`src/rtl/mod_99_4_7_verify_ctrl_if.sv`:
```
// MAC Merge verify controller signal bundle: receive decoder, transmit arbiter and management.
// master drives the controller inputs; slave is the controller itself.
interface mod_99_4_7_verify_ctrl_if;
  logic       p_enable;
  logic       disable_verify;
  logic       link_fail;
  logic [6:0] verify_time;
  logic       rcv_verify;
  logic       rcv_respond;
  logic       tx_verify_ack;
  logic       tx_respond_ack;
  logic       tx_verify_req;
  logic       tx_respond_req;
  logic [2:0] verify_status;
  logic       preempt_active;
  logic [2:0] verify_cnt;
  logic       verify_timer_done;

  modport master (
    output p_enable, disable_verify, link_fail, verify_time,
           rcv_verify, rcv_respond, tx_verify_ack, tx_respond_ack,
    input  tx_verify_req, tx_respond_req, verify_status, preempt_active,
           verify_cnt, verify_timer_done
  );

  modport slave (
    input  p_enable, disable_verify, link_fail, verify_time,
           rcv_verify, rcv_respond, tx_verify_ack, tx_respond_ack,
    output tx_verify_req, tx_respond_req, verify_status, preempt_active,
           verify_cnt, verify_timer_done
  );
endinterface

```
`src/rtl/mod_99_4_7_verify_ctrl.sv`:
```
// MAC Merge verify/respond controller: verify state diagram, ms verify_timer,
// attempt counting and respond-request generation for the preemption path.
//
// state      | meaning
// S_INIT     | verify_cnt cleared, status INITIAL
// S_DISABLED | verification skipped, preemption allowed
// S_IDLE     | about to request a verify mPacket
// S_SEND     | tx_verify_req held until acked
// S_WAIT     | verify_timer running, waiting for respond
// S_VERIFIED | respond seen, preemption allowed
// S_FAILED   | attempt limit exhausted
module mod_99_4_7_verify_ctrl #(
  parameter int CYCLES_PER_MS = 125000,
  parameter int VERIFY_LIMIT  = 3
) (
  input logic clk,
  input logic reset,
  mod_99_4_7_verify_ctrl_if.slave bus
);

  localparam int         PW     = (CYCLES_PER_MS > 1) ? $clog2(CYCLES_PER_MS) : 1;
  localparam logic [PW-1:0] PRE_TC = PW'(CYCLES_PER_MS - 1);
  localparam logic [2:0] LIMIT  = 3'(VERIFY_LIMIT);

  typedef enum logic [2:0] {
    S_INIT,
    S_DISABLED,
    S_IDLE,
    S_SEND,
    S_WAIT,
    S_VERIFIED,
    S_FAILED
  } state_t;

  state_t        state, state_n;
  logic [2:0]    cnt, cnt_n;
  logic [PW-1:0] pre;
  logic [6:0]    ms;
  logic [6:0]    t_lat;
  logic          resp_req;
  logic          abort;
  logic          timer_start;
  logic          timer_done;

  assign abort = bus.link_fail | ~bus.p_enable;

  // t_lat of 0 wraps to 127 here, giving the 128 ms encoding for free
  assign timer_done = (state == S_WAIT) && (pre == PRE_TC) && (ms == t_lat - 7'd1);

  always_ff @(posedge clk) begin
    if (reset) begin
      state <= S_INIT;
      cnt   <= '0;
    end else begin
      state <= state_n;
      cnt   <= cnt_n;
    end
  end

  always_comb begin
    state_n     = state;
    cnt_n       = cnt;
    timer_start = 1'b0;
    if (abort) begin
      state_n = S_INIT;
    end else begin
      case (state)
        S_INIT:     state_n = bus.disable_verify ? S_DISABLED : S_IDLE;
        S_DISABLED: if (!bus.disable_verify) state_n = S_INIT;
        S_IDLE:     state_n = bus.disable_verify ? S_INIT : S_SEND;
        S_SEND: begin
          if (bus.disable_verify) begin
            state_n = S_INIT;
          end else if (bus.tx_verify_ack) begin
            state_n     = S_WAIT;
            timer_start = 1'b1;
            cnt_n       = (cnt == 3'd7) ? cnt : cnt + 3'd1;
          end
        end
        S_WAIT: begin
          if (bus.disable_verify)   state_n = S_INIT;
          else if (bus.rcv_respond) state_n = S_VERIFIED;
          else if (timer_done)      state_n = (cnt < LIMIT) ? S_IDLE : S_FAILED;
        end
        S_VERIFIED, S_FAILED: if (bus.disable_verify) state_n = S_INIT;
        default:    state_n = S_INIT;
      endcase
    end
    if (state_n == S_INIT) cnt_n = '0;
  end

  // verify_time is captured once at start so later edits cannot move the expiry
  always_ff @(posedge clk) begin
    if (reset) begin
      pre   <= '0;
      ms    <= '0;
      t_lat <= '0;
    end else if (abort || timer_start) begin
      pre <= '0;
      ms  <= '0;
      if (timer_start) t_lat <= bus.verify_time;
    end else if (state == S_WAIT) begin
      if (pre == PRE_TC) begin
        pre <= '0;
        ms  <= ms + 7'd1;
      end else begin
        pre <= pre + PW'(1);
      end
    end
  end

  // a verify arriving with the ack re-arms the request for one more respond
  always_ff @(posedge clk) begin
    if (reset || abort)          resp_req <= 1'b0;
    else if (bus.rcv_verify)     resp_req <= 1'b1;
    else if (bus.tx_respond_ack) resp_req <= 1'b0;
  end

  always_comb begin
    bus.verify_status  = 3'd0;
    bus.preempt_active = 1'b0;
    case (state)
      S_DISABLED: begin
        bus.verify_status  = 3'd4;
        bus.preempt_active = 1'b1;
      end
      S_IDLE, S_SEND, S_WAIT: bus.verify_status = 3'd1;
      S_VERIFIED: begin
        bus.verify_status  = 3'd2;
        bus.preempt_active = 1'b1;
      end
      S_FAILED:   bus.verify_status = 3'd3;
      default:    bus.verify_status = 3'd0;
    endcase
  end

  assign bus.tx_verify_req     = (state == S_SEND);
  assign bus.tx_respond_req    = resp_req;
  assign bus.verify_cnt        = cnt;
  assign bus.verify_timer_done = timer_done;

endmodule

```
`src/flat_wrapper.sv`:
```
// flat-port wrapper written by rule: the top's interface ports become plain ports
module mod_99_4_7_verify_ctrl_flat 
#(
  parameter int CYCLES_PER_MS = 125000,
  parameter int VERIFY_LIMIT  = 3
)
  (clk, reset, bus_p_enable, bus_disable_verify, bus_link_fail, bus_verify_time, bus_rcv_verify, bus_rcv_respond, bus_tx_verify_ack, bus_tx_respond_ack, bus_tx_verify_req, bus_tx_respond_req, bus_verify_status, bus_preempt_active, bus_verify_cnt, bus_verify_timer_done);
  mod_99_4_7_verify_ctrl_if bus_i ();
  input logic clk;
  input logic reset;
  input wire logic [$bits(bus_i.p_enable)-1:0] bus_p_enable;
  input wire logic [$bits(bus_i.disable_verify)-1:0] bus_disable_verify;
  input wire logic [$bits(bus_i.link_fail)-1:0] bus_link_fail;
  input wire logic [$bits(bus_i.verify_time)-1:0] bus_verify_time;
  input wire logic [$bits(bus_i.rcv_verify)-1:0] bus_rcv_verify;
  input wire logic [$bits(bus_i.rcv_respond)-1:0] bus_rcv_respond;
  input wire logic [$bits(bus_i.tx_verify_ack)-1:0] bus_tx_verify_ack;
  input wire logic [$bits(bus_i.tx_respond_ack)-1:0] bus_tx_respond_ack;
  output wire logic [$bits(bus_i.tx_verify_req)-1:0] bus_tx_verify_req;
  output wire logic [$bits(bus_i.tx_respond_req)-1:0] bus_tx_respond_req;
  output wire logic [$bits(bus_i.verify_status)-1:0] bus_verify_status;
  output wire logic [$bits(bus_i.preempt_active)-1:0] bus_preempt_active;
  output wire logic [$bits(bus_i.verify_cnt)-1:0] bus_verify_cnt;
  output wire logic [$bits(bus_i.verify_timer_done)-1:0] bus_verify_timer_done;
  assign bus_i.p_enable = bus_p_enable;
  assign bus_i.disable_verify = bus_disable_verify;
  assign bus_i.link_fail = bus_link_fail;
  assign bus_i.verify_time = bus_verify_time;
  assign bus_i.rcv_verify = bus_rcv_verify;
  assign bus_i.rcv_respond = bus_rcv_respond;
  assign bus_i.tx_verify_ack = bus_tx_verify_ack;
  assign bus_i.tx_respond_ack = bus_tx_respond_ack;
  assign bus_tx_verify_req = bus_i.tx_verify_req;
  assign bus_tx_respond_req = bus_i.tx_respond_req;
  assign bus_verify_status = bus_i.verify_status;
  assign bus_preempt_active = bus_i.preempt_active;
  assign bus_verify_cnt = bus_i.verify_cnt;
  assign bus_verify_timer_done = bus_i.verify_timer_done;
  mod_99_4_7_verify_ctrl #(.CYCLES_PER_MS(CYCLES_PER_MS), .VERIFY_LIMIT(VERIFY_LIMIT)) u_core (.clk(clk), .reset(reset), .bus(bus_i));
endmodule
```
`config.mk`:
```
export PLATFORM = asap7
export DESIGN_NAME = mod_99_4_7_verify_ctrl_flat
export DESIGN_NICKNAME = d
export VERILOG_FILES = /design/src/rtl/mod_99_4_7_verify_ctrl_if.sv /design/src/rtl/mod_99_4_7_verify_ctrl.sv /design/src/flat_wrapper.sv
export SDC_FILE = /design/constraint.sdc
export NUM_CORES = 1
export LEC_CHECK = 0
export BUFFER_PORTS_ARGS = -buffer_cell BUFx2_ASAP7_75t_R
export CORE_UTILIZATION = 64
export CORNER = BC
export CTS_CLUSTER_SIZE = 28
export DETAILED_ROUTE_END_ITERATION = 6
export GPL_ROUTABILITY_DRIVEN = 0
export GPL_TIMING_DRIVEN = 0
export PLACE_DENSITY = 0.9
export SYNTH_ARGS = -nofsm -noshare
export SYNTH_HDL_FRONTEND = slang
export SYNTH_SLANG_ARGS = --single-unit
```
`constraint.sdc`:
```
# times in ps, capacitances in fF
create_clock -name clk -period 480 [get_ports clk]
set_input_delay 96 -clock clk [delete_from_list [all_inputs] [get_ports clk]]
set_output_delay 96 -clock clk [all_outputs]
set_load 1 [all_outputs]
```
==> metrics.txt, run 1 <==
family with the most delay on the worst path simple AND/OR/NAND/NOR gates; CP max stage delay 57 ps; Yosys reg bits 38; WL final 531 um; FF-to-FF End u_core.pre[10]; Syn Nets 277; Yosys warning total 1; Hold Path Depth 2; setup_tns 0 ps; crit path DAT 246 ps; Initial Util 66.1%; total CTS buffers 5; outcome completed; largest net degree at the start of global routing 14; post-CTS sizing 0; DRC viols 0; Worst Path Class, Setup flop to primary output; Post-CTS Setup Bufs 0; share of cells above drive strength 1 37.1%; clk slew on worst S/H paths 29 ps; buffers added on ports 25; Core ar. 50.0 um2; Clock Tree Buf Depth 2; H-tree depth 2; post-route design area 37.7 um2; Pleak 25.3 nW; Worst VDD drop 0.00179 V; register area share after synthesis 33.5%; slowest CP cell DFFHQNx1; max_slew headroom 85.9%; Setup WS pre-CTS 186 ps; final setup margin 138 ps; TritonCTS sink count 38; Synth Cell Area 33.1 um2; HP Start u_core.pre[2]; hold slack 46.1 ps; initial drt markers 26; DR vias/cell 6.63; I/O pin count 26; die height 9.19 um; antenna viol nets, final 0; flop2flop setup slack 246 ps; worst endpoint required time 384 ps; Routed WL per cell 1.53 um; post-detailed-placement half-perimeter wirelength 408 um; Max Cap Viol 0; Final Cycle Share 71.2%; cells after synthesis 261; Synth cell types 36; CTS tree done; most repeated library cell on the critical path AND4x1; Buf/Inv on CP 1; final core occ 75.4%; TritonRoute pass-1 iters 3; Fillers 257; mean post-synth cell area 0.127 um2; count of final setup violators 0; max-slew violations 0; Hold EP u_core.pre[2]; vias in the first global route 2179; grt ovf 0; # nets final 309; crit path launch type flop; final hold violations 0; placed cells 338; Fmax 2.92 GHz; Worst setup EP type primary output; first-pass GRT wire length 904 um; Final min period 342 ps; cell row count 26; crit-path cells AND4x1, XNOR2x2, OR3x1, AND3x1, NOR2x1, AND4x1, BUFx2; hold_buf cts 0; total power 246 uW; R2R Path Start u_core.pre[0]; DIE AREA 84.4 um2; gr usage total 7.91%; Slew @ Worst Pin 45.1 ps; Worst Reg-to-Reg Cells 6; Layout area overhead 14.1%; die width 9.19 um; Worst-Skew Late Latency 41 ps; clock root cell BUFx2; PwrDens 6520 mW/mm2; via count 2295; Final Skew 3.74 ps; min-delay worst type flop to flop; RSZ-0062 raised after global routing no; # diodes 0; final non-filler cell total 346; crit-path max FO 6; placed inst area 36.4 um2
-- area by class of cell --
class,instances,area (um2),share of cell area [%]
plain buffers,8,0.642,1.70
flip-flops and latches,38,11.1,29.4
inverters,24,1.05,2.78
clock inverters,1,0.0729,0.193
well taps,52,1.52,4.02
repair buffers,25,1.82,4.83
multi-input cells,191,20.3,53.8
clock buffers,7,1.24,3.29
-- flip-flops by register name, indices dropped and copies added, names as in the netlist --
| signal | flops |
|---|---|
| u_core.pre | 17 |
| u_core.t_lat | 7 |
| u_core.state | 3 |
| u_core.bus.verify_cnt | 3 |
| u_core.bus.tx_respond_req | 1 |
| u_core.ms | 7 |
-- cells in the mapped netlist --
master	count	area share, %
BUFx4	1	0.31
OR4x1	7	2.2
AOI211x1	1	0.53
OR3x4	2	0.79
BUFx3	2	0.53
XNOR2x2	10	4.9
OA21x2	5	1.5
OR5x1	4	1.4
AO22x1	3	1.2
INVx1	24	3.2
OR3x2	1	0.31
NOR2x1	11	2.9
XNOR2x1	1	0.53
AOI21x1	1	0.35
OAI21x1	5	1.8
OR2x2	8	2.1
OA31x2	2	1.3
AND5x1	1	0.35
OR4x2	2	0.71
AND4x1	8	2.5
OR3x1	11	2.9
AND2x2	13	3.4
BUFx2	5	1.1
XOR2x2	8	3.9
AND3x1	28	7.4
OR2x4	1	0.35
AO21x1	12	3.2
AND2x4	4	1.8
DFFHQNx1	38	34
NAND2x1	26	6.9
NOR3x1	1	0.49
NAND2x2	2	0.88
NAND3x1	2	0.97
OR5x2	1	0.40
AO32x1	1	0.35
OA211x2	9	3.2
-- how the worst max path moves through the flow --
stage | cells after the start | endpoint | start | slack, ps
floorplan | 6 | bus_verify_timer_done | u_core.t_lat[2] | 209
global placement | 7 | bus_verify_timer_done | u_core.t_lat[2] | 189
detailed placement | 7 | bus_verify_timer_done | u_core.t_lat[2] | 186
CTS | 7 | bus_verify_timer_done | u_core.t_lat[2] | 138
global route | 7 | bus_verify_timer_done | u_core.t_lat[2] | 132
finish | 7 | bus_verify_timer_done | u_core.t_lat[2] | 138
-- kinds of logic (layout without fill, tap and decap cells) --
logic type             count (synthesis)  in the layout  share of synthesized area (%)
buffers and inverters                 32             65                           5.11
XOR/XNOR                              19             19                           9.26
AND/OR/NAND/NOR                      133            133                           38.7
AO/OA/AOI/OAI                         39             39                           13.4
flip-flops                            38             38                           33.5
-- where the power goes --
group,switching (mW),internal (mW),total (mW)
clock,0.0448,0.0707,0.116
sequential,0.000376,0.119,0.119
combinational,0.00608,0.00528,0.0114
total,0.0512,0.195,0.246
-- metal layers --
metal	global-route usage [%]	vias to the layer above	routed length, um
M2	17.2	1221	213
M7	0	-	0
M6	0	0	0
M5	2.15	0	13
M1	-	966	-
M4	2.59	18	37
M3	16.3	90	266
-- worst min-delay path: stages, from the launching register on --
cell,delay [ps]
DFFHQNx1,42
NAND2x1,7
AND3x1,11
-- cell usage in the layout, fill, tap and decap left out, types with 2 or more instances in the layout --
cell | synthesis | layout
DFFHQNx1 | 38 | 38
BUFx2 | 5 | 35
AND3x1 | 28 | 28
NAND2x1 | 26 | 26
INVx1 | 24 | 24
AND2x2 | 13 | 13
AO21x1 | 12 | 12
NOR2x1 | 11 | 11
OR3x1 | 11 | 11
XNOR2x2 | 10 | 10
OA211x2 | 9 | 9
XOR2x2 | 8 | 8
AND4x1 | 8 | 8
OR2x2 | 8 | 8
OR4x1 | 7 | 7
OA21x2 | 5 | 5
OAI21x1 | 5 | 5
OR5x1 | 4 | 4
AND2x4 | 4 | 4
AO22x1 | 3 | 3
BUFx3 | 2 | 2
NAND2x2 | 2 | 2
OR3x4 | 2 | 2
OR4x2 | 2 | 2
NAND3x1 | 2 | 2
OA31x2 | 2 | 2
BUFx24 | 0 | 2
(Power assumes the default switching activity.)
==> run 2, diff against run 1 <==
Settings changed: ABC_AREA set to 1, CORE_UTILIZATION 64 to 60, PLACE_DENSITY 0.9 to 0.85.
Clock period 480 ps to 330 ps, I/O delays scaled along.
==> metrics.txt, run 2 <==
vias in the first global route 2193; net switching power 65.9 uW; FF-to-FF End u_core.ms[6]; R2R Path Start u_core.pre[9]; # nets final 338; max_slew headroom 84.7%; gr usage total 7.01%; Top Registers u_core.pre x17, u_core.ms x7, u_core.t_lat x7; Worst-Skew Late Latency 39 ps; CTS tree done; most flop-heavy register u_core.pre; Synth Cell Area 36.0 um2; first-pass GRT wire length 900 um; setup_tns 0 ps; Core ar. 58.0 um2; Clock Tree Buf Depth 2; outcome completed; Worst setup EP type primary output; Worst Path Class, Setup flop to primary output; die width 9.74 um; clock network power share 36.6%; die height 9.74 um; most frequent cell after synthesis INVx1; Setup WS pre-CTS 81.1 ps; max-slew violations 0; share of cells above drive strength 1 35.6%; register area 11.1 um2; cells after synthesis 290; count of final setup violators 0; Fillers 281; Final Skew 3.54 ps; clock root cell BUFx2; Syn Nets 306; TritonRoute pass-1 iters 2; Sequential Power Share 58.2%; Final Cycle Share 86.7%; Yosys warning total 1; DIE AREA 94.9 um2; # diodes 0; total CTS buffers 5; cell row count 28; internal power 232 uW; antenna viol nets, final 0; top cells by area in the synthesized netlist DFFHQNx1 (31%), NAND2x1 (8.3%), NOR2x1 (6.6%); biggest area consumer among synthesized cells DFFHQNx1; commonest non-fill, non-tap cell in the layout INVx1; Routed WL per cell 1.35 um; grt ovf 0; hold_buf cts 0; Slew @ Worst Pin 48.9 ps; PwrDens 7400 mW/mm2; Worst Reg-to-Reg Cells 13; commonest non-fill, non-tap cells in the layout INVx1 (40), DFFHQNx1 (38), BUFx2 (36); clk slew on worst S/H paths 26 ps; Initial Util 62.1%; TritonCTS sink count 38; CP Launch Point u_core.pre[8]; DRC viols 0; H-tree depth 2; min-delay worst type input pin to flop; Yosys reg bits 38; Pleak 25.7 nW; register area share after synthesis 30.8%; mean post-synth cell area 0.124 um2; RSZ-0062 raised after global routing no; Final min period 286 ps; crit path DAT 220 ps; crit path launch type flop; Multi-input gate area 21.6 um2; Largest register FFs 17; Post-CTS Setup Bufs 0; initial drt markers 18; post-detailed-placement half-perimeter wirelength 432 um; buffers added on ports 25; worst endpoint required time 264 ps; I/O pin count 26; DR vias/cell 5.95; Layout area overhead 11.8%; flop2flop setup slack 102 ps; synth cell count leaders INVx1 (40), DFFHQNx1 (38), NAND2x1 (34); Worst VDD drop 0.00222 V; Max Cap Viol 0; via count 2254; final setup margin 43.9 ps; WL final 513 um; top-area cell type share of the netlist area 30.8%; crit-path max FO 4; top_reg_cell synth DFFHQNx1; Synth cell types 35; crit path capture bus_verify_timer_done; fraction of power consumed by combinational cells 5.2%; largest net degree at the start of global routing 12; post-CTS sizing 0; net switching fraction of the power 22.1%; ys async rst share 0%; Fmax 3.50 GHz; final hold violations 0
[run 2: power by group through the flow]
stage / Clock [mW] / Sequential [mW] / Combinational (mW)
2_1_floorplan: 0 / 0.180 / 0.00947
3_3_place_gp: 0 / 0.180 / 0.0155
3_5_place_dp: 0 / 0.180 / 0.0156
4_1_cts: 0.111 / 0.173 / 0.0156
5_1_grt: 0.116 / 0.173 / 0.0163
6_report: 0.109 / 0.173 / 0.0154
[run 2: cells by family (layout without fill, tap and decap cells)]
family,Yosys count,in the layout,share of synthesized area (%)
AOI/OAI and AO/OA,52,52,15.6
xor gates and xnor gates,5,5,2.31
and+or+nand+nor,135,135,42.1
buffers and inverters,60,93,9.16
DFF,38,38,30.8
[run 2: stage by stage]
stage          utilization [%]  instances  total power [mW]  hold slack (ps)  instance area (um2)
4_1_cts                   69.4        379             0.299             39.2                 40.2
2_1_floorplan                -        290             0.190             44.4                 36.0
3_5_place_dp              68.0        371             0.196             45.8                 39.4
5_1_grt                   69.4        379             0.305             36.8                 40.2
3_3_place_gp              68.0        371             0.196             45.3                 39.4
6_report                  69.4        379             0.298             40.0                 40.2
[run 2: worst min-delay path by stage]
stage                                            to            from  cells past startpoint  slack, ps
after global placement                u_core.pre[2]   u_core.pre[2]                      2         45
after CTS                 u_core.bus.tx_respond_req  bus_rcv_verify                      2         39
after floorplan                       u_core.pre[2]   u_core.pre[2]                      2         44
after detailed placement              u_core.pre[2]   u_core.pre[2]                      2         46
final                     u_core.bus.tx_respond_req  bus_rcv_verify                      2         40
after global routing      u_core.bus.tx_respond_req  bus_rcv_verify                      2         37
[run 2: critical path, stage by stage, from the launching register on]
cell	delay, ps
DFFHQNx1	55
NAND2x2	15
NOR2x1	11
NAND2x1	11
NOR2x1	12
NAND2x2	15
NOR2x1	14
NAND2x2	14
NOR3x2	13
BUFx2	17
[run 2: area by class of cell]
type / instances / share of cell area [%]
well taps: 56 / 4.06
flip-flops and latches: 38 / 27.5
clock buffers: 8 / 1.96
multi-input cells: 192 / 53.7
inverters: 51 / 5.98
repair buffers: 25 / 4.53
plain buffers: 9 / 2.21
[run 2: per-layer routing]
| metal | vias to the layer above | track usage, % | wire length (um) |
|---|---|---|---|
| M1 | 975 | - | - |
| M2 | 1190 | 14.8 | 204 |
| M3 | 75 | 14.6 | 261 |
| M4 | 14 | 3.08 | 37 |
| M5 | 0 | 1.45 | 10 |
| M6 | 0 | 0 | 0 |
| M7 | - | 0 | 0 |
==> run 3, diff against run 2 <==
Settings changed: RECOVER_POWER set to 50.
==> metrics.txt, run 3 (synthesis results as in run 2) <==
outcome completed; PwrDens 7420 mW/mm2; Largest register FFs 17; first-pass GRT wire length 900 um; register area 11.1 um2; initial drt markers 17; final core occ 69.2%; clk slew on worst S/H paths 25 ps; TritonCTS sink count 38; commonest non-fill, non-tap cells in the layout INVx1 (42), DFFHQNx1 (38), BUFx2 (37); antenna viol nets, final 0; Worst-Skew Late Latency 39 ps; max_slew headroom 83.0%; Worst Path Class, Setup flop to primary output; Pleak 25.5 nW; Clock Tree Buf Depth 2; share of cells above drive strength 1 34.7%; Layout area overhead 11.5%; Fillers 283; post-detailed-placement half-perimeter wirelength 432 um; Routed WL per cell 1.35 um; min-delay worst type input pin to flop; worst endpoint required time 264 ps; vias in the first global route 2193; # nets final 338; H-tree depth 2; Initial Util 62.1%; slowest CP cell DFFHQNx1; max-slew violations 0; Hold Path Depth 2; die width 9.74 um; via count 2237; final setup margin 39.3 ps; setup_tns 0 ps; placed cells 371; RSZ-0062 raised after global routing no; # diodes 0; I/O pin count 26; TritonRoute pass-1 iters 2; Top Registers u_core.pre x17, u_core.ms x7, u_core.t_lat x7; WL final 512 um; cell row count 28; Worst VDD drop 0.00222 V; die height 9.74 um; crit-path max FO 8; CTS tree done; Post-CTS Setup Bufs 0; total CTS buffers 5; crit path DAT 225 ps; CP max stage delay 48 ps; hold slack 39.7 ps; most flop-heavy register u_core.pre; Worst setup EP type primary output; crit path launch type flop; clock root cell BUFx2; DR vias/cell 5.90; post-CTS sizing 0; final hold violations 0; DIE AREA 94.9 um2; buffers added on ports 25; Final Cycle Share 88.1%; Max Cap Viol 0; Multi-input gate area 21.5 um2; grt ovf 0; gr usage total 7.01%; commonest non-fill, non-tap cell in the layout INVx1; Fmax 3.44 GHz; count of final setup violators 0; DRC viols 0; Slew @ Worst Pin 54.5 ps; hold_buf cts 0; Final Skew 3.50 ps; largest net degree at the start of global routing 12; Core ar. 58.0 um2; final non-filler cell total 379; Worst Reg-to-Reg Cells 11; crit-path cells INVx1, AND4x2, NAND2x1, NOR2x1, NAND2x2, NOR3x2, BUFx2; Setup WS pre-CTS 81.1 ps; Final min period 291 ps
## run 3: changes by cell type in the layout (fill, tap and decap cells not counted)
cell / change
INVx1: +2
INVx2: -2
BUFx2: +1
BUFx3: -1
NAND2x1: +1
NAND2x2: -1
## run 3: routing by layer
layer | GRT usage, % | vias up | wire, um
M7 | 0 | - | 0
M6 | 0 | 0 | 0
M5 | 1.45 | 0 | 10
M4 | 3.08 | 13 | 35
M3 | 14.6 | 66 | 261
M2 | 14.8 | 1183 | 205
M1 | - | 975 | -
## run 3: through the flow
step	cell area (um2)	total power [mW]
6_report	40.1	0.298
5_1_grt	40.1	0.305
4_1_cts	40.2	0.299
3_5_place_dp	39.4	0.196
3_3_place_gp	39.4	0.196
2_1_floorplan	36.0	0.190
## run 3: power breakdown
group / internal (mW) / switching (mW)
registers: 0.173 / 0.000459
clock network: 0.0520 / 0.0571
logic: 0.00713 / 0.00831
## run 3: final cells by class
cell class	count	share of cell area [%]
Multi-Input combinational cell	192	53.7
Sequential cell	38	27.6
Inverter	51	5.92
Timing Repair Buffer	25	4.54
Tap cell	56	4.07
Buffer	9	2.18
Clock buffer	8	1.96
## run 3: path summary, 6_finish.rpt
| path | end | slack (ps) | from |
|---|---|---|---|
| min | u_core.bus.tx_respond_req | 40 | bus_rcv_verify |
| min reg2reg | u_core.pre[2] | 46 | u_core.pre[2] |
| max | bus_verify_timer_done | 39 | u_core.state[2] |
| max reg2reg | u_core.ms[6] | 90 | u_core.state[2] |
## run 3: worst max-delay path: cells and delay by family, from the launching register on
kind                   cells  cell delay (ps)
flip-flops                 1               48
AND/OR/NAND/NOR            5               89
buffers and inverters      2               47
